==> src/rtl/enemies_struct.sv <==
// ---------------------------------------------------------------------------
// enemies_struct
// Shared types for the enemy grid and for the blocks that interact with it.
//   enemy_t       : one grid cell (position, alive flag, identifier)
//   shot_state_e  : player-shot controller states
//   COORD_W       : screen coordinate width used across the game datapath
// ---------------------------------------------------------------------------
package enemies_struct;

  localparam int COORD_W    = 12;
  localparam int ENEMY_ID_W = 8;

  typedef struct packed {
    logic [COORD_W-1:0]    x;
    logic [COORD_W-1:0]    y;
    logic                  alive;
    logic [ENEMY_ID_W-1:0] id;
  } enemy_t;

  typedef enum logic [1:0] {
    IDLE     = 2'd0,
    FLY      = 2'd1,
    HIT      = 2'd2,
    COOLDOWN = 2'd3
  } shot_state_e;

  // Zero-extend a coordinate so box bounds can be summed without wrapping.
  function automatic logic [COORD_W:0] coord_ext(input logic [COORD_W-1:0] v);
    return {1'b0, v};
  endfunction

endpackage

==> src/rtl/shot_hit_test.sv <==
// ---------------------------------------------------------------------------
// shot_hit_test
// Combinational point-in-box test of a point against one enemy hitbox.
// The box spans [x, x+ENEMY_WIDTH) by [y, y+ENEMY_HEIGHT); a dead enemy
// never reports a hit.
// Ports:
//   enemy   in  enemy_t  cell under test
//   shot_x  in  12       point x
//   shot_y  in  12       point y
//   hit     out 1        point lies inside the live enemy's box
// ---------------------------------------------------------------------------
module shot_hit_test
  import enemies_struct::*;
#(
  parameter int ENEMY_WIDTH  = 60,
  parameter int ENEMY_HEIGHT = 60
) (
  input  enemy_t             enemy,
  input  logic [COORD_W-1:0] shot_x,
  input  logic [COORD_W-1:0] shot_y,
  output logic               hit
);

  logic [COORD_W:0] x_lo_s;
  logic [COORD_W:0] x_hi_s;
  logic [COORD_W:0] y_lo_s;
  logic [COORD_W:0] y_hi_s;
  logic [COORD_W:0] px_s;
  logic [COORD_W:0] py_s;
  logic             unused_id_s;

  // The id field identifies the enemy but plays no part in the geometry.
  assign unused_id_s = ^enemy.id;

  // Bounds are formed one bit wider than a coordinate so the far edge never wraps.
  always_comb begin
    x_lo_s = coord_ext(enemy.x);
    y_lo_s = coord_ext(enemy.y);
    x_hi_s = coord_ext(enemy.x) + (COORD_W+1)'(ENEMY_WIDTH);
    y_hi_s = coord_ext(enemy.y) + (COORD_W+1)'(ENEMY_HEIGHT);
    px_s   = coord_ext(shot_x);
    py_s   = coord_ext(shot_y);
    hit    = enemy.alive
             && (px_s >= x_lo_s) && (px_s < x_hi_s)
             && (py_s >= y_lo_s) && (py_s < y_hi_s);
  end

endmodule

==> src/rtl/player_shot_collider.sv <==
// ---------------------------------------------------------------------------
// player_shot_collider
// Owns the single player projectile: spawns it on fire, moves it up on
// divided frame ticks, and sweeps the enemy grid one cell per clk looking
// for a hit. A hit produces a one-cycle valid_enemy_collision pulse with the
// shot-tip coordinates, followed by a cooldown so the consumer can retire
// the enemy before another shot can be fired.
// Ports:
//   clk, rst_n              clock, asynchronous active-low reset
//   enable                  game running; low clears everything synchronously
//   freeze                  pause: motion, scanning and cooldown hold
//   frame_rate              one-clk frame tick
//   fire                    fire request (level or pulse)
//   player_x [11:0]         player left edge
//   enemies                 enemy grid, [row][column]
//   shot_active             shot is on screen
//   shot_x, shot_y [11:0]   shot tip position
//   valid_enemy_collision   one-cycle hit pulse
//   killed_enemy_x/y [11:0] shot tip at the hit, held until the next hit
// ---------------------------------------------------------------------------
module player_shot_collider
  import enemies_struct::*;
#(
  parameter int NB_ENEMY_Y      = 10,
  parameter int NB_ENEMY_X      = 5,
  parameter int ENEMY_WIDTH     = 60,
  parameter int ENEMY_HEIGHT    = 60,
  parameter int PLAYER_WIDTH    = 40,
  parameter int SPAWN_Y         = 420,
  parameter int SHOT_STEP       = 6,
  parameter int SHOT_DIV        = 2,
  parameter int COOLDOWN_CYCLES = 4
) (
  input  logic               clk,
  input  logic               rst_n,
  input  logic               enable,
  input  logic               freeze,
  input  logic               frame_rate,
  input  logic               fire,
  input  logic [COORD_W-1:0] player_x,
  input  enemy_t             enemies [NB_ENEMY_Y][NB_ENEMY_X],
  output logic               shot_active,
  output logic [COORD_W-1:0] shot_x,
  output logic [COORD_W-1:0] shot_y,
  output logic               valid_enemy_collision,
  output logic [COORD_W-1:0] killed_enemy_x,
  output logic [COORD_W-1:0] killed_enemy_y
);

  localparam int ROW_W = (NB_ENEMY_Y > 1)      ? $clog2(NB_ENEMY_Y)      : 1;
  localparam int COL_W = (NB_ENEMY_X > 1)      ? $clog2(NB_ENEMY_X)      : 1;
  localparam int DIV_W = (SHOT_DIV > 1)        ? $clog2(SHOT_DIV)        : 1;
  localparam int CD_W  = (COOLDOWN_CYCLES > 1) ? $clog2(COOLDOWN_CYCLES) : 1;

  shot_state_e        state_r,   state_nxt_s;
  logic [ROW_W-1:0]   row_r,     row_nxt_s;
  logic [COL_W-1:0]   col_r,     col_nxt_s;
  logic [DIV_W-1:0]   div_r,     div_nxt_s;
  logic [CD_W-1:0]    cd_r,      cd_nxt_s;
  logic               active_r,  active_nxt_s;
  logic [COORD_W-1:0] sx_r,      sx_nxt_s;
  logic [COORD_W-1:0] sy_r,      sy_nxt_s;
  logic               valid_r,   valid_nxt_s;
  logic [COORD_W-1:0] kx_r,      kx_nxt_s;
  logic [COORD_W-1:0] ky_r,      ky_nxt_s;

  enemy_t             cell_s;
  logic               hit_s;
  logic               tick_s;
  logic [COORD_W:0]   spawn_sum_s;
  logic [COORD_W-1:0] spawn_x_s;

  // Cell under test this clk, selected by the sweep index.
  assign cell_s = enemies[row_r][col_r];

  shot_hit_test #(
    .ENEMY_WIDTH  (ENEMY_WIDTH),
    .ENEMY_HEIGHT (ENEMY_HEIGHT)
  ) u_hit_test (
    .enemy  (cell_s),
    .shot_x (sx_r),
    .shot_y (sy_r),
    .hit    (hit_s)
  );

  // Move tick: the SHOT_DIV-th counted frame pulse.
  assign tick_s = frame_rate && (div_r == DIV_W'(SHOT_DIV - 1));

  // Spawn at the player centre; never 0 so killed_enemy_x stays nonzero,
  // and saturate at the screen edge rather than wrapping.
  always_comb begin
    spawn_sum_s = coord_ext(player_x) + (COORD_W+1)'(PLAYER_WIDTH / 2);
    if (spawn_sum_s[COORD_W]) begin
      spawn_x_s = {COORD_W{1'b1}};
    end else if (spawn_sum_s[COORD_W-1:0] == {COORD_W{1'b0}}) begin
      spawn_x_s = COORD_W'(1);
    end else begin
      spawn_x_s = spawn_sum_s[COORD_W-1:0];
    end
  end

  // Next-state and datapath update for the shot controller.
  always_comb begin
    state_nxt_s  = state_r;
    row_nxt_s    = row_r;
    col_nxt_s    = col_r;
    div_nxt_s    = div_r;
    cd_nxt_s     = cd_r;
    active_nxt_s = active_r;
    sx_nxt_s     = sx_r;
    sy_nxt_s     = sy_r;
    valid_nxt_s  = 1'b0;
    kx_nxt_s     = kx_r;
    ky_nxt_s     = ky_r;

    case (state_r)
      IDLE: begin
        if (fire && !freeze) begin
          sx_nxt_s     = spawn_x_s;
          sy_nxt_s     = COORD_W'(SPAWN_Y);
          active_nxt_s = 1'b1;
          state_nxt_s  = FLY;
        end else begin
          state_nxt_s  = IDLE;
        end
      end

      FLY: begin
        if (!freeze) begin
          // Raster sweep: one cell per clk, column first.
          if (col_r == COL_W'(NB_ENEMY_X - 1)) begin
            col_nxt_s = {COL_W{1'b0}};
            if (row_r == ROW_W'(NB_ENEMY_Y - 1)) begin
              row_nxt_s = {ROW_W{1'b0}};
            end else begin
              row_nxt_s = row_r + ROW_W'(1);
            end
          end else begin
            col_nxt_s = col_r + COL_W'(1);
          end

          if (tick_s) begin
            div_nxt_s = {DIV_W{1'b0}};
          end else if (frame_rate) begin
            div_nxt_s = div_r + DIV_W'(1);
          end else begin
            div_nxt_s = div_r;
          end

          // A hit takes priority over a coincident move so the reported
          // coordinates are exactly where the collision was seen.
          if (hit_s) begin
            kx_nxt_s    = sx_r;
            ky_nxt_s    = sy_r;
            valid_nxt_s = 1'b1;
            state_nxt_s = HIT;
          end else if (tick_s) begin
            if (sy_r <= COORD_W'(SHOT_STEP)) begin
              active_nxt_s = 1'b0;
              state_nxt_s  = IDLE;
            end else begin
              sy_nxt_s     = sy_r - COORD_W'(SHOT_STEP);
            end
          end else begin
            state_nxt_s = FLY;
          end
        end else begin
          state_nxt_s = FLY;
        end
      end

      // The pulse is already on the output; it completes even under freeze.
      HIT: begin
        active_nxt_s = 1'b0;
        cd_nxt_s     = {CD_W{1'b0}};
        state_nxt_s  = COOLDOWN;
      end

      // Gives the consumer time to clear the alive flag before a new shot.
      COOLDOWN: begin
        if (!freeze) begin
          if (cd_r == CD_W'(COOLDOWN_CYCLES - 1)) begin
            cd_nxt_s    = {CD_W{1'b0}};
            state_nxt_s = IDLE;
          end else begin
            cd_nxt_s    = cd_r + CD_W'(1);
          end
        end else begin
          cd_nxt_s = cd_r;
        end
      end

      default: begin
        active_nxt_s = 1'b0;
        state_nxt_s  = IDLE;
      end
    endcase
  end

  // State and output registers; enable low drops the shot synchronously.
  always_ff @(posedge clk or negedge rst_n) begin
    if (!rst_n) begin
      state_r  <= IDLE;
      row_r    <= {ROW_W{1'b0}};
      col_r    <= {COL_W{1'b0}};
      div_r    <= {DIV_W{1'b0}};
      cd_r     <= {CD_W{1'b0}};
      active_r <= 1'b0;
      sx_r     <= {COORD_W{1'b0}};
      sy_r     <= {COORD_W{1'b0}};
      valid_r  <= 1'b0;
      kx_r     <= {COORD_W{1'b0}};
      ky_r     <= {COORD_W{1'b0}};
    end else if (!enable) begin
      state_r  <= IDLE;
      row_r    <= {ROW_W{1'b0}};
      col_r    <= {COL_W{1'b0}};
      div_r    <= {DIV_W{1'b0}};
      cd_r     <= {CD_W{1'b0}};
      active_r <= 1'b0;
      sx_r     <= {COORD_W{1'b0}};
      sy_r     <= {COORD_W{1'b0}};
      valid_r  <= 1'b0;
      kx_r     <= {COORD_W{1'b0}};
      ky_r     <= {COORD_W{1'b0}};
    end else begin
      state_r  <= state_nxt_s;
      row_r    <= row_nxt_s;
      col_r    <= col_nxt_s;
      div_r    <= div_nxt_s;
      cd_r     <= cd_nxt_s;
      active_r <= active_nxt_s;
      sx_r     <= sx_nxt_s;
      sy_r     <= sy_nxt_s;
      valid_r  <= valid_nxt_s;
      kx_r     <= kx_nxt_s;
      ky_r     <= ky_nxt_s;
    end
  end

  assign shot_active           = active_r;
  assign shot_x                = sx_r;
  assign shot_y                = sy_r;
  assign valid_enemy_collision = valid_r;
  assign killed_enemy_x        = kx_r;
  assign killed_enemy_y        = ky_r;

endmodule

==> config.mk <==
export PLATFORM = ihp-sg13g2
export DESIGN_NAME = player_shot_collider
export DESIGN_NICKNAME = d
export VERILOG_FILES = /design/src/rtl/enemies_struct.sv /design/src/rtl/shot_hit_test.sv /design/src/rtl/player_shot_collider.sv
export SDC_FILE = /design/constraint.sdc
export NUM_CORES = 1
export LEC_CHECK = 0
export CORE_AREA = 24 24 562 565
export DETAILED_ROUTE_END_ITERATION = 7
export DIE_AREA = 0 0 586 589
export DONT_BUFFER_PORTS = 1
export HOLD_SLACK_MARGIN = 0.08
export PLACE_DENSITY = 0.31
export SLEW_MARGIN = 20
export SYNTH_ARGS = -nofsm -noshare
export SYNTH_HDL_FRONTEND = slang
export SYNTH_SLANG_ARGS = --single-unit
==> constraint.sdc <==
create_clock -name clk -period 3.6 [get_ports clk]
set_input_delay 0.18 -clock clk [delete_from_list [all_inputs] [get_ports clk]]
set_output_delay 0.18 -clock clk [all_outputs]
set_load 0.01 [all_outputs]
# Yosys cells after proc, flatten, opt, wreduce, memory -nomap -nowiden

Index checks and enable logic that the tools add are counted.

$add $sub $neg: 8
Order comparisons: 7
Equality and inequality tests: 25
Mux-type cells: 64
Bitwise operators: 2
Reduce and logical (&&, ||, !) cells: 18

Operators by type and width:

| operator                                              | count |
|---|---|
| binary-select mux 165 bit (select 4 bit)              | 1 |
| two-way mux 165 bit                                   | 2 |
| two-way mux 12 bit                                    | 19 |
| binary-select mux 33 bit (select 3 bit)               | 1 |
| two-way mux 33 bit                                    | 2 |
| adder 12 x 6 -> 13 bit (second input constant)        | 2 |
| less-than comparator 12 x 13 -> 1 bit                 | 2 |
| >= comparator 12 bit                                  | 2 |
| != test 3 bit (second input constant)                 | 8 |
| case mux 12 bit (2 select lines)                      | 1 |
| two-way mux 2 bit                                     | 10 |
| two-way mux 4 bit                                     | 5 |
| two-way mux 1 bit                                     | 16 |
| adder 12 x 5 -> 13 bit (second input constant)        | 1 |
| <= comparator 12 x 3 -> 1 bit (second input constant) | 1 |
| zero test 12 bit                                      | 1 |
| two-way mux 3 bit                                     | 4 |
| AND reduction 3 bit                                   | 4 |
| AND reduction 6 bit                                   | 2 |
| subtractor 12 x 3 -> 12 bit (second input constant)   | 1 |
| != test 2 x 1 -> 1 bit (second input constant)        | 5 |
| != test 3 x 1 -> 1 bit (second input constant)        | 3 |
| case mux 2 bit (4 select lines)                       | 1 |
| equality test 2 bit (second input constant)           | 3 |
| other kinds (20)                                      | 27 |

Register bits: 62
Logic and storage cells: 135

# Longest topological paths before layout

Gate-level depths: netlist (run 1).

Depth after elaboration: 16
Gate-level depth with buffers: 26
Gate-level depth less buffers: 15

# Hierarchy

Synthesis (run 1) repeated with hierarchy kept, for this count alone.

Cell total of the unflattened synthesis: 2571
Area total of the unflattened synthesis: 35046.6 um^2

By module, submodules not included:

| module               | times used | cells each | area an instance (um^2) | sequential area each (um^2) |
|---|---|---|---|---|
| player_shot_collider | 1          | 2356       | 33027.4                 | 2939.3 |
| shot_hit_test        | 1          | 215        | 2019.2                  | 0.0 |

# Least setup slack after synthesis (run 1)

OpenSTA, ideal clock, no wires.

Kind: register -> register
From: reg row_r[0]
To: reg sy_r[2], in the netlist shot_y[2]
Setup time: 0.139 ns
Arrival time: 2.647 ns
Slack: 0.814 ns
Stages on the path, launching flop included: 24
Buffers on the path: 8
Cell sequence: dfrbpq_1 -> buf_16 -> buf_16 -> buf_16 -> buf_16 -> mux4_1 -> mux2_1 -> a22oi_1 -> nand4_1 -> o21ai_1 -> buf_4 -> or2_1 -> buf_8 -> o21ai_1 -> nor2_1 -> o21ai_1 -> or4_1 -> buf_2 -> a221oi_1 -> nand4_1 -> a21o_2 -> buf_8 -> a21o_1 -> a221oi_1

Cells in the longest elaborated chain, start to end: 14
Elaborated cells on any way between the ends: 19
Classes of those cells: add/sub: 2; order compare: 4; eq/ne: 1; mux: 6; bitwise: 1; reduce/logical: 5

Ends and longest elaborated chain:

| element                                                                    | line                                     | RTL |
|---|---|---|
| start, declared                                                            | player_shot_collider.sv:56               | `logic [ROW_W-1:0] row_r, row_nxt_s;` |
| start signal, assigned                                                     | player_shot_collider.sv:204              | `row_r <= {ROW_W{1'b0}};` |
| start signal, assigned                                                     | player_shot_collider.sv:216              | `row_r <= {ROW_W{1'b0}};` |
| start signal, assigned                                                     | player_shot_collider.sv:228              | `row_r <= row_nxt_s;` |
| inverter 4 -> 5 bit (not written as such) (*)                              | player_shot_collider.sv:74               | `assign cell_s = enemies[row_r][col_r];` |
| binary-select mux 165 bit (select 4 bit) (*)                               | player_shot_collider.sv:74               |  |
| two-way mux 165 bit (not written as such) (*) (2 in series)                | player_shot_collider.sv:74               |  |
| binary-select mux 33 bit (select 3 bit) (*)                                | player_shot_collider.sv:74               |  |
| two-way mux 33 bit (not written as such) (*) (2 in series)                 | player_shot_collider.sv:74               |  |
| adder 12 x 6 -> 13 bit or >= comparator 12 bit (tied branches)             | shot_hit_test.sv:39, shot_hit_test.sv:44 |  |
| less-than comparator 12 x 13 -> 1 bit or logical AND 1 bit (tied branches) | shot_hit_test.sv:44                      | `&& (px_s >= x_lo_s) && (px_s < x_hi_s)` |
| logical AND 1 bit                                                          | shot_hit_test.sv:44                      |  |
| logical AND 1 bit                                                          | shot_hit_test.sv:45                      | `&& (py_s >= y_lo_s) && (py_s < y_hi_s);` |
| logical AND 1 bit (*)                                                      | shot_hit_test.sv:45                      |  |
| != test 3 bit (no line) (*)                                                | n/a                                      |  |
| AND reduction 6 bit (no line) (*)                                          | n/a                                      |  |
| end signal, assigned                                                       | player_shot_collider.sv:210              | `sy_r <= {COORD_W{1'b0}};` |
| end signal, assigned                                                       | player_shot_collider.sv:222              | `sy_r <= {COORD_W{1'b0}};` |
| end signal, assigned                                                       | player_shot_collider.sv:234              | `sy_r <= sy_nxt_s;` |
| end, declared                                                              | player_shot_collider.sv:62               | `logic [COORD_W-1:0] sy_r, sy_nxt_s;` |

Mark *: on every way between the ends. The rest lies on a longest branch, timed or not. The select of a mux whose other input is x is not followed.
A chain may end at the register's enable or synchronous reset.

# Worst setup path after layout (run 1)

From: reg row_r[0]
To: reg ky_r[4], in the netlist killed_enemy_y[4]

Cells in the longest elaborated chain, start to end: 14
Elaborated cells on any way between the ends: 19
Classes of those cells: add/sub: 2; order compare: 4; eq/ne: 1; mux: 6; bitwise: 1; reduce/logical: 5

Ends and longest elaborated chain:

| element                                                                    | line                                     | RTL |
|---|---|---|
| inverter 4 -> 5 bit (not written as such) (*)                              | player_shot_collider.sv:74               |  |
| binary-select mux 165 bit (select 4 bit) (*)                               | player_shot_collider.sv:74               |  |
| two-way mux 165 bit (not written as such) (*) (2 in series)                | player_shot_collider.sv:74               |  |
| binary-select mux 33 bit (select 3 bit) (*)                                | player_shot_collider.sv:74               |  |
| two-way mux 33 bit (not written as such) (*) (2 in series)                 | player_shot_collider.sv:74               |  |
| adder 12 x 6 -> 13 bit or >= comparator 12 bit (tied branches)             | shot_hit_test.sv:39, shot_hit_test.sv:44 |  |
| less-than comparator 12 x 13 -> 1 bit or logical AND 1 bit (tied branches) | shot_hit_test.sv:44                      |  |
| logical AND 1 bit                                                          | shot_hit_test.sv:44                      |  |
| logical AND 1 bit                                                          | shot_hit_test.sv:45                      |  |
| logical AND 1 bit (*)                                                      | shot_hit_test.sv:45                      |  |
| != test 2 x 1 -> 1 bit (no line) (*)                                       | n/a                                      |  |
| AND reduction 3 bit (no line) (*)                                          | n/a                                      |  |
| end signal, assigned                                                       | player_shot_collider.sv:213              | `ky_r <= {COORD_W{1'b0}};` |
| end signal, assigned                                                       | player_shot_collider.sv:225              | `ky_r <= {COORD_W{1'b0}};` |
| end signal, assigned                                                       | player_shot_collider.sv:237              | `ky_r <= ky_nxt_s;` |
| end, declared                                                              | player_shot_collider.sv:65               | `logic [COORD_W-1:0] ky_r, ky_nxt_s;` |

Marks and branches as above.

==> impl_metrics.csv, run 1 <==
group,metric,value,unit
yosys,ys_warn_count,1,
placed_design,post-dp-hpwl,233000,µm
routing,top_layer_used,"Metal5",
floorplanning,num_rows,142,
routing,vias_per_cell,7.72,
placed_design,dp_slack,-0.402,ns
timing,hold_slack,0.0750,ns
floorplanning,io_pins,1718,
layout,design_area,33700,µm²
timing,skew,0.0224,ns
layout,fillers,21740,
routing,first_iter_violations,1278,
timing,fin_crit,3.57,ns
critical_path,crit_required,3.70,ns
floorplanning,fp.dieH,589,µm
timing,report.final.slew_viol_count,0,
routing,drt-metal2-wl,118000,µm
timing,grt_setup_unrepaired,"yes",
critical_path,worstPathMaxFanout,7,
global_routing,first_global_vias,19643,
critical_path,end_kind,"flip-flop",
clock_tree,clk_pin_slew,0.03,ns
routing,metal3_length,127000,µm
global_routing,gr-total-overflow,0,
yosys,ys_top_cells_by_area,"mux4_1, mux2_1, dfrbpq_1, o21ai_1, buf_8",
status,violations,"max-fanout violations",
global_routing,antenna_found_initial,84,
critical_path,rr_endpoint,"killed_enemy_y[4]",
placed_design,place_congestion,0.764,
critical_path,rr_worst_depth,25,
critical_path,start_kind,"flip-flop",
power_and_ir_drop,peakVddDrop,6.40,mV
critical_path,timing.rr.start,"row_r[0]",
power_and_ir_drop,power_density,82.5,nW/µm²
power_and_ir_drop,leakagePower,16.0,µW
routing,dr_total_vias,18996,
clock_tree,clk_latency,0.23,ns
min_path,hold_class,"input port to async pin",
clock_tree,h-tree-depth,4,
yosys,ys_ff_latch,60,
floorplanning,fp.dieW,586,µm
timing,relSlewSlack,80.4,%
timing,finalSetupViolCount,0,
global_routing,grt_pass1_wl,298000,µm
timing,post-route-period-util,99.0,%
yosys,yosys.area.top_type,"mux4_1",
timing,drv_fanout,1,
yosys,syn_area,30200,µm²
flow_run,maxCapViolations,0,
timing,tightest_slew,0.493,ns
routing,wl_metal4,6140,µm
critical_path,crit_arrival,3.67,ns
critical_path,path_class,"flip-flop to flip-flop",
yosys,synth_area_per_cell,14.4,µm²
placed_design,dpl_cell_area,31200,µm²
critical_path,reg2reg_slack,0.03,ns
placed_design,io_buffers,0,
routing,firstDrtPassIters,5,
routing,wire_per_inst,102,µm
routing,postRouteAntennaNets,0,
yosys,yosysUniqueCellTypes,37,
yosys,yosys.area.top_type_share,18.5,%
clock_tree,clk_path_buf_depth,2,
timing,fin_tns_setup,0,ns
timing,finalWorstSetupSlack,0.0342,ns
floorplanning,core_area,289000,µm²
layout,nets,4114,
power_and_ir_drop,power,2780,µW
clock_tree,cts-root-buf,"buf_16",
floorplanning,die_area,345000,µm²
routing,finalWirelength,252000,µm
timing,finalHoldViolCount,0,
yosys,seq_area_frac_synth,9.73,%
layout,syn2layout_area_growth,11.4,%
clock_tree,cts_sinks,60,
global_routing,grt_usage,8.97,%
routing,drcViolationCount,0,
status,status,"finished, violations left",
floorplanning,num_tap_cells,0,
yosys,syn_inst,2099,
clock_tree,cts_tree,"built",
global_routing,grt_start_max_net_pins,32,
floorplanning,start_util,10.5,%
layout,drive_gt1_share,14.1,%
timing,max_freq,280,MHz
clock_tree,numCtsBuffers,17,
## through the flow
| step | util, % | cells |
|---|---|---|
| detailed placement | 10.8 | 2366 |
| global placement | 10.8 | 2363 |
| finish | 11.7 | 2461 |
| floorplan | - | 2100 |
| global route | 11.7 | 2455 |
| CTS | 11.2 | 2407 |
## what timing repair did
action	in CTS	in global routing
pin swaps	15	69
resized for setup	20	114
endpoints found under the hold margin	38	9
hold buffers	6	3
setup buffers	14	37
endpoints found under the setup margin	38	37
## worst max-delay path, stage by stage (launching register included)
cell and delay [ns]:
dfrbpq_2 0.24, buf_8 0.12, buf_16 0.10, buf_16 0.08, buf_8 0.07, o21ai_1 0.10, a221oi_1 0.40, nand4_1 0.27
and4_2 0.17, buf_8 0.09, buf_4 0.09, or4_1 0.23, buf_1 0.10, nor3_2 0.09, a221oi_1 0.05, buf_2 0.11
and2_1 0.09, buf_1 0.08, a221oi_1 0.16, nand4_1 0.24, buf_8 0.14, buf_8 0.08, buf_16 0.08, buf_16 0.08
o21ai_1 0.10, a21oi_1 0.08
## routing by layer
metal	track usage [%]	vias to the layer above
Metal1	-	8692
Metal2	19.3	9474
Metal3	16.4	706
Metal4	0.412	124
Metal5	0	-
## cells in the final DEF (no fill, tap or decap), types with 3 or more instances in the layout
cell type / count
antennanp: 13
buf_8: 73
mux4_1: 147
inv_1: 62
a21o_1: 15
a221oi_1: 71
and3_1: 6
buf_2: 118
dlygate4sd3_1: 9
or3_1: 3
inv_2: 3
a22oi_1: 72
buf_1: 307
dfrbpq_1: 55
nand4_1: 29
and4_1: 9
nand3_1: 93
or2_1: 10
buf_4: 72
nor2b_1: 52
nand2_1: 88
nand3b_1: 5
dfrbpq_2: 5
a21o_2: 3
a21oi_2: 10
nor3_2: 6
nor2_1: 175
nor2_2: 8
buf_16: 34
xor2_1: 5
nor4_1: 6
and2_1: 19
mux2_1: 239
and4_2: 3
o21ai_1: 315
nand2b_1: 123
nor3_1: 23
xnor2_1: 16
a21oi_1: 142
or4_1: 4
## where the power goes
| part | internal [µW] | switching [µW] | total (µW) |
|---|---|---|---|
| Clock | 683 | 292 | 991 |
| Sequential | 925 | 30.0 | 955 |
| Combinational | 382 | 449 | 831 |
## cells by family (layout without fill, tap and decap cells)
group	Yosys count	after routing	synth area share (%)
and+or+nand+nor	670	670	19.2
DFF	60	60	9.73
xor gates and xnor gates	21	21	1.01
buffers and inverters	332	680	16.2
muxes	387	387	32.9
AOI/OAI and AO/OA	628	628	20.9
other	1	15	0.0240
## state kept, by name, indices dropped and copies added (netlist names), 2 cells and up
name	count
row_r	4
killed_enemy_x	12
shot_x	12
cd_r	2
state_r	2
shot_y	11
killed_enemy_y	11
col_r	3
## cell type report
cell class / count / area [µm²] / area share [%]
Sequential cell: 60 / 2950 / 8.76
Tie cell: 2 / 14.5 / 0.0431
Clock buffer: 17 / 771 / 2.29
Antenna cell: 13 / 70.8 / 0.210
Multi-Input combinational cell: 1706 / 22500 / 66.8
Clock inverter: 4 / 21.8 / 0.0647
Timing Repair Buffer: 596 / 6980 / 20.7
Inverter: 63 / 359 / 1.07
## how the worst max path moves through the flow
stage	start	end	slack [ns]
3_5_place_dp	row_r[2]	killed_enemy_y[8]	-0.40
5_1_grt	row_r[0]	killed_enemy_x[3]	-0.11
6_report	row_r[0]	killed_enemy_y[4]	0.03
2_1_floorplan	row_r[0]	shot_y[2]	0.81
4_1_cts	row_r[0]	shot_y[9]	0.002
3_3_place_gp	row_r[2]	killed_enemy_x[6]	-0.44
## cells in the mapped netlist
cell / n
buf_2: 74
a22oi_1: 72
nand3_1: 93
buf_8: 80
tielo: 1
inv_1: 59
nor4_1: 7
or4_1: 4
a221oi_1: 71
buf_1: 46
or2_1: 11
buf_4: 48
a21o_2: 2
mux4_1: 147
buf_16: 21
and2_1: 21
nor2_1: 179
nor2_2: 4
and3_1: 7
o21ai_1: 315
inv_2: 4
and4_1: 12
nand4_1: 29
a21oi_2: 6
a21oi_1: 146
xnor2_1: 16
dfrbpq_1: 60
or3_1: 3
nor3_1: 29
nand2_2: 1
nand2_1: 89
xor2_1: 5
a21o_1: 16
nand3b_1: 5
mux2_1: 240
nor2b_1: 52
nand2b_1: 124
Note: power is estimated with default switching activity, not from simulation.
==> run 2: changes to the inputs <==
--- a/config.mk
+++ b/config.mk
@@ -10,4 +10,5 @@
 export DIE_AREA = 0 0 586 589
 export DONT_BUFFER_PORTS = 1
+export GPL_TIMING_DRIVEN = 0
 export HOLD_SLACK_MARGIN = 0.08
 export PLACE_DENSITY = 0.31
==> constraint.sdc (replaced) <==
create_clock -name clk -period 3.6 [get_ports clk]
set_input_delay 0.72 -clock clk [delete_from_list [all_inputs] [get_ports clk]]
set_output_delay 0.72 -clock clk [all_outputs]
set_load 0.01 [all_outputs]
==> run 2 against run 1 <==
Net effect: cell count is 1.4% higher; global-route usage up 2.6 points; wire length up 28%; worst setup slack worse by 0.56 ns; highest routed layer unchanged; clock power decreased by 0.7%; count of clock-buffer cells in the layout did not move; sequential share of layout area fell by 1.1 points; the run ends with max-fanout violations, negative setup slack unresolved; non-clock buffer count is 26 higher; largest power group unchanged; first-iteration DRC count increased by 62%; largest cell class unchanged; sequential power down 1%.
==> impl_metrics.csv, run 2 (same netlist as run 1, synthesis figures left out) <==
group,metric,value,unit
clock_tree,cts_sinks,60,
routing,dr_total_vias,20893,
critical_path,crit_arrival,4.17,ns
timing,grt_setup_unrepaired,"yes",
routing,postRouteAntennaNets,0,
routing,wire_per_inst,129,µm
floorplanning,die_area,345000,µm²
critical_path,cp_slowest_cell,"a221oi_1",
clock_tree,cts-hold-fix-buffers,0,
critical_path,critPathMaxStageDelay,0.42,ns
floorplanning,num_rows,142,
routing,finalWirelength,323000,µm
floorplanning,fp.dieH,589,µm
routing,vias_per_cell,8.37,
power_and_ir_drop,leakagePower,15.9,µW
layout,mostFrequentLayoutCells,"o21ai_1, mux2_1, buf_1",
critical_path,path_class,"flip-flop to flip-flop",
global_routing,top_usage_layer,"Metal2",
timing,tightest_slew,0.805,ns
clock_tree,cts-root-buf,"buf_16",
routing,drcViolationCount,0,
global_routing,grt_usage,11.6,%
routing,first_iter_violations,2069,
global_routing,metal3_usage,20.9,%
status,violations,"max-fanout violations, negative setup slack",
placed_design,place_congestion,0.762,
global_routing,gr-total-overflow,0,
global_routing,use_metal2,25.0,%
layout,fillers,21508,
timing,hold_slack,0.338,ns
critical_path,end_kind,"flip-flop",
global_routing,antenna_found_initial,98,
timing,max_freq,242,MHz
flow_run,maxCapViolations,0,
power_and_ir_drop,power_density,72.3,nW/µm²
global_routing,first_global_vias,20761,
timing,post-route-period-util,115,%
layout,mostFrequentLayoutCell,"o21ai_1",
floorplanning,io_pins,1718,
critical_path,worstPathMaxFanout,8,
power_and_ir_drop,peakVddDrop,11.5,mV
timing,finalSetupViolCount,38,
global_routing,grt_pass1_wl,373000,µm
power_and_ir_drop,power,2760,µW
timing,fin_tns_setup,-17.03,ns
critical_path,crit_required,3.65,ns
timing,fin_crit,4.13,ns
timing,skew,0.0174,ns
layout,nets,4140,
clock_tree,clk_latency,0.22,ns
clock_tree,numCtsBuffers,17,
clock_tree,clk_pin_slew,0.03,ns
timing,finalWorstSetupSlack,-0.530,ns
timing,drv_fanout,2,
floorplanning,fp.dieW,586,µm
status,status,"finished, violations left",
placed_design,post-dp-hpwl,294000,µm
placed_design,io_buffers,0,
timing,report.final.slew_viol_count,0,
timing,finalHoldViolCount,0,
global_routing,grt_start_max_net_pins,61,
floorplanning,core_area,289000,µm²
layout,syn2layout_area_growth,26.5,%
clock_tree,h-tree-depth,4,
critical_path,crit_path_frequent_cell,"buf_16",
floorplanning,num_tap_cells,0,
min_path,hold_class,"flip-flop to flip-flop",
critical_path,start_kind,"flip-flop",
clock_tree,clk_path_buf_depth,2,
clock_tree,cts_tree,"built",
global_routing,grt_use_metal4,0.480,%
timing,relSlewSlack,67.9,%
layout,drive_gt1_share,21.9,%
floorplanning,start_util,10.5,%
routing,firstDrtPassIters,4,
-- run 2: cell count changes in the layout (fill, tap and decap cells not counted), sizes merged --
cell and delta:
dlygate4sd3 -9, buf +35, antennanp +8
-- run 2: critical path, delay by kind of cell, from the launching register on --
family	cells	cell delay (ns)
compound gates	6	1.07
buf+inv	15	1.38
flops	1	0.29
simple gates	7	1.20
-- run 2: layout make-up --
class / instances / area, µm² / area share, %
Antenna cell: 21 / 114 / 0.299
Buffer: 255 / 5260 / 13.8
Clock buffer: 17 / 771 / 2.02
Clock inverter: 4 / 21.8 / 0.0570
Inverter: 63 / 357 / 0.935
Multi-Input combinational cell: 1706 / 22800 / 59.6
Sequential cell: 60 / 2940 / 7.70
Tie cell: 2 / 14.5 / 0.0380
Timing Repair Buffer: 367 / 5960 / 15.6
-- run 2: routing by layer --
metal / up-vias / part of all wire (%) / wire length [µm]
Metal1: 8771 / - / -
Metal2: 10881 / 47 / 151000
Metal3: 1082 / 50 / 160000
Metal4: 159 / 3.0 / 9840
Metal5: - / 0.59 / 1900
-- run 2: final timing paths --
check | start | to | slack, ns | cells after the start
worst max-delay path | row_r[0] | shot_y[2] | -0.53 | 28
worst min-delay path | cd_r[0] | cd_r[0] | 0.34 | 2
worst max register to register | row_r[0] | shot_y[2] | -0.53 | 28
worst min register to register | cd_r[0] | cd_r[0] | 0.34 | 2
max in group asynchronous | rst_n | cd_r[0] | 2.93 | 0
min in group asynchronous | rst_n | killed_enemy_x[1] | 0.61 | 0
-- run 2: where the power goes --
part | switching, µW | internal, µW
registers | 19.1 | 925
logic | 483 | 352
clock network | 286 | 683
-- run 2: repair_timing --
item / 4_1_cts / 5_1_grt
endpoints found under the setup margin: 42 / 38
pin swaps: 124 / 74
resized for setup: 516 / 44
cloned: 0 / 0
setup buffers: 126 / 63
-- run 2: stage by stage --
step	instance area, µm²	setup slack [ns]	cells	util [%]
floorplan	30200	0.599	2100	-
global placement	30200	-0.994	2100	10.5
detailed placement	31600	-3.53	2287	10.9
CTS	37200	-0.429	2423	12.9
global route	38200	-0.675	2488	13.2
finish	38200	-0.530	2495	13.2
==> run 3: changes to the inputs <==
- CORE_AREA: 24 24 562 565 -> 18 18 572 575
- DIE_AREA: 0 0 586 589 -> 0 0 590 593
==> run 3 against run 2 <==
Net effect: the flow still finishes with violations (max-fanout violations, negative setup slack); global-route usage down 0.34 points; cell area decreased by 3.9%; clock skew down 0.0057 ns; critical path depth is the same; non-clock buffer count shrank 68; critical path type unchanged; critical endpoint is now shot_y[1].
==> impl_metrics.csv, run 3 (same netlist as run 1, synthesis figures left out) <==
group,metric,value,unit
clock_tree,cts_tree,"built",
routing,first_iter_violations,2031,
floorplanning,fp.dieH,593,µm
timing,finalSetupViolCount,38,
min_path,hold_class,"flip-flop to flip-flop",
critical_path,cp_slowest_cell,"buf_1",
global_routing,grt_usage,11.2,%
routing,firstDrtPassIters,5,
floorplanning,num_rows,147,
routing,vias_per_cell,8.49,
power_and_ir_drop,power_density,75.4,nW/µm²
timing,relSlewSlack,59.2,%
status,status,"finished, violations left",
timing,finalHoldViolCount,0,
routing,drcViolationCount,0,
timing,max_freq,245,MHz
timing,fin_crit,4.08,ns
global_routing,grt_start_max_net_pins,61,
timing,skew,0.0117,ns
timing,post-route-period-util,113,%
placed_design,post-dp-hpwl,288000,µm
routing,finalWirelength,318000,µm
layout,nets,4072,
floorplanning,fp.dieW,590,µm
timing,tightest_slew,1.02,ns
power_and_ir_drop,leakagePower,17.1,µW
global_routing,antenna_found_initial,114,
critical_path,crit_path_frequent_cell,"buf_4",
critical_path,path_class,"flip-flop to flip-flop",
critical_path,critPathMaxStageDelay,0.35,ns
timing,drv_fanout,1,
layout,mostFrequentLayoutCells,"o21ai_1, mux2_1, nor2_1",
clock_tree,cts_sinks,60,
clock_tree,clk_pin_slew,0.03,ns
global_routing,grt_pass1_wl,368000,µm
routing,dr_total_vias,20554,
timing,report.final.slew_viol_count,0,
clock_tree,h-tree-depth,4,
clock_tree,cts-root-buf,"buf_16",
floorplanning,die_area,350000,µm²
critical_path,crit_required,3.68,ns
placed_design,io_buffers,0,
status,violations,"max-fanout violations, negative setup slack",
timing,finalWorstSetupSlack,-0.481,ns
critical_path,start_kind,"flip-flop",
layout,mostFrequentLayoutCell,"o21ai_1",
power_and_ir_drop,power,2770,µW
critical_path,end_kind,"flip-flop",
clock_tree,clk_latency,0.22,ns
routing,postRouteAntennaNets,0,
floorplanning,core_area,308000,µm²
flow_run,maxCapViolations,0,
floorplanning,io_pins,1718,
placed_design,place_congestion,0.770,
clock_tree,clk_path_buf_depth,2,
clock_tree,cts-hold-fix-buffers,0,
clock_tree,numCtsBuffers,17,
placed_design,dp_slack,-3.52,ns
timing,grt_setup_unrepaired,"yes",
layout,drive_gt1_share,21.4,%
layout,syn2layout_area_growth,21.6,%
floorplanning,num_tap_cells,0,
floorplanning,start_util,9.83,%
critical_path,crit_arrival,4.16,ns
routing,wire_per_inst,131,µm
global_routing,gr-total-overflow,0,
timing,fin_tns_setup,-16.30,ns
critical_path,worstPathMaxFanout,8,
global_routing,first_global_vias,20410,
power_and_ir_drop,peakVddDrop,6.03,mV
==> run 3: cell count changes in the layout (fill, tap and decap cells not counted), moves of 3 or more <==
cell	before	now
buf_8	106	109
buf_1	202	153
nand2_1	61	65
antennanp	21	16
nand2_2	29	25
buf_16	124	99
buf_2	111	116
==> run 3: final cells by class <==
| cell class | count | area [µm²] |
|---|---|---|
| flip-flops and latches | 60 | 2940 |
| plain buffers | 262 | 5260 |
| inverters | 63 | 357 |
| fillers | 23039 | 271000 |
| tie cells | 2 | 14.5 |
| clock buffers | 17 | 771 |
| multi-input cells | 1706 | 22700 |
| clock inverters | 4 | 21.8 |
| diodes | 16 | 87.1 |
| repair buffers | 292 | 4560 |
==> run 3: per-stage QoR <==
stage | hold WS [ns] | instance area, µm² | std cells | util (%)
floorplan | 0.298 | 30200 | 2100 | -
finish | 0.338 | 36800 | 2422 | 12.0
CTS | 0.330 | 36100 | 2387 | 11.7
global placement | 0.327 | 30200 | 2100 | 9.83
global route | 0.356 | 36700 | 2421 | 11.9
detailed placement | 0.323 | 31600 | 2287 | 10.3
==> run 3: path summary, 6_finish.rpt <==
check / to / cells past startpoint / slack (ns) / start
worst max-delay path: shot_y[1] / 28 / -0.48 / col_r[1]
worst min-delay path: cd_r[0] / 2 / 0.34 / cd_r[0]
worst max register to register: shot_y[1] / 28 / -0.48 / col_r[1]
worst min register to register: cd_r[0] / 2 / 0.34 / cd_r[0]
max in group asynchronous: row_r[1] / 0 / 2.94 / rst_n
min in group asynchronous: killed_enemy_x[1] / 0 / 0.61 / rst_n
==> run 3: timing repair <==
| item | CTS | global route |
|---|---|---|
| gates resized for setup | 448 | 50 |
| pin swaps | 98 | 49 |
| setup buffers | 84 | 21 |
| endpoints found under the setup margin | 42 | 38 |
==> run 3: layer usage <==
metal	up-vias	GRT usage, %	routed length (µm)
Metal5	-	0.0502	1750
Metal4	180	0.754	14000
Metal3	1136	20.5	160000
Metal2	10600	23.7	142000
Metal1	8638	-	-
==> run 3: report_power, final <==
part	switching, µW	internal, µW
clock	298	683
combinational	485	342
sequential	18.8	925
==> run 3: critical path: cells and delay by family (launching register included) <==
family          cells  cell delay, ns
buf+inv            13            1.85
simple gates        9            1.13
compound gates      6            0.77
flops               1            0.18
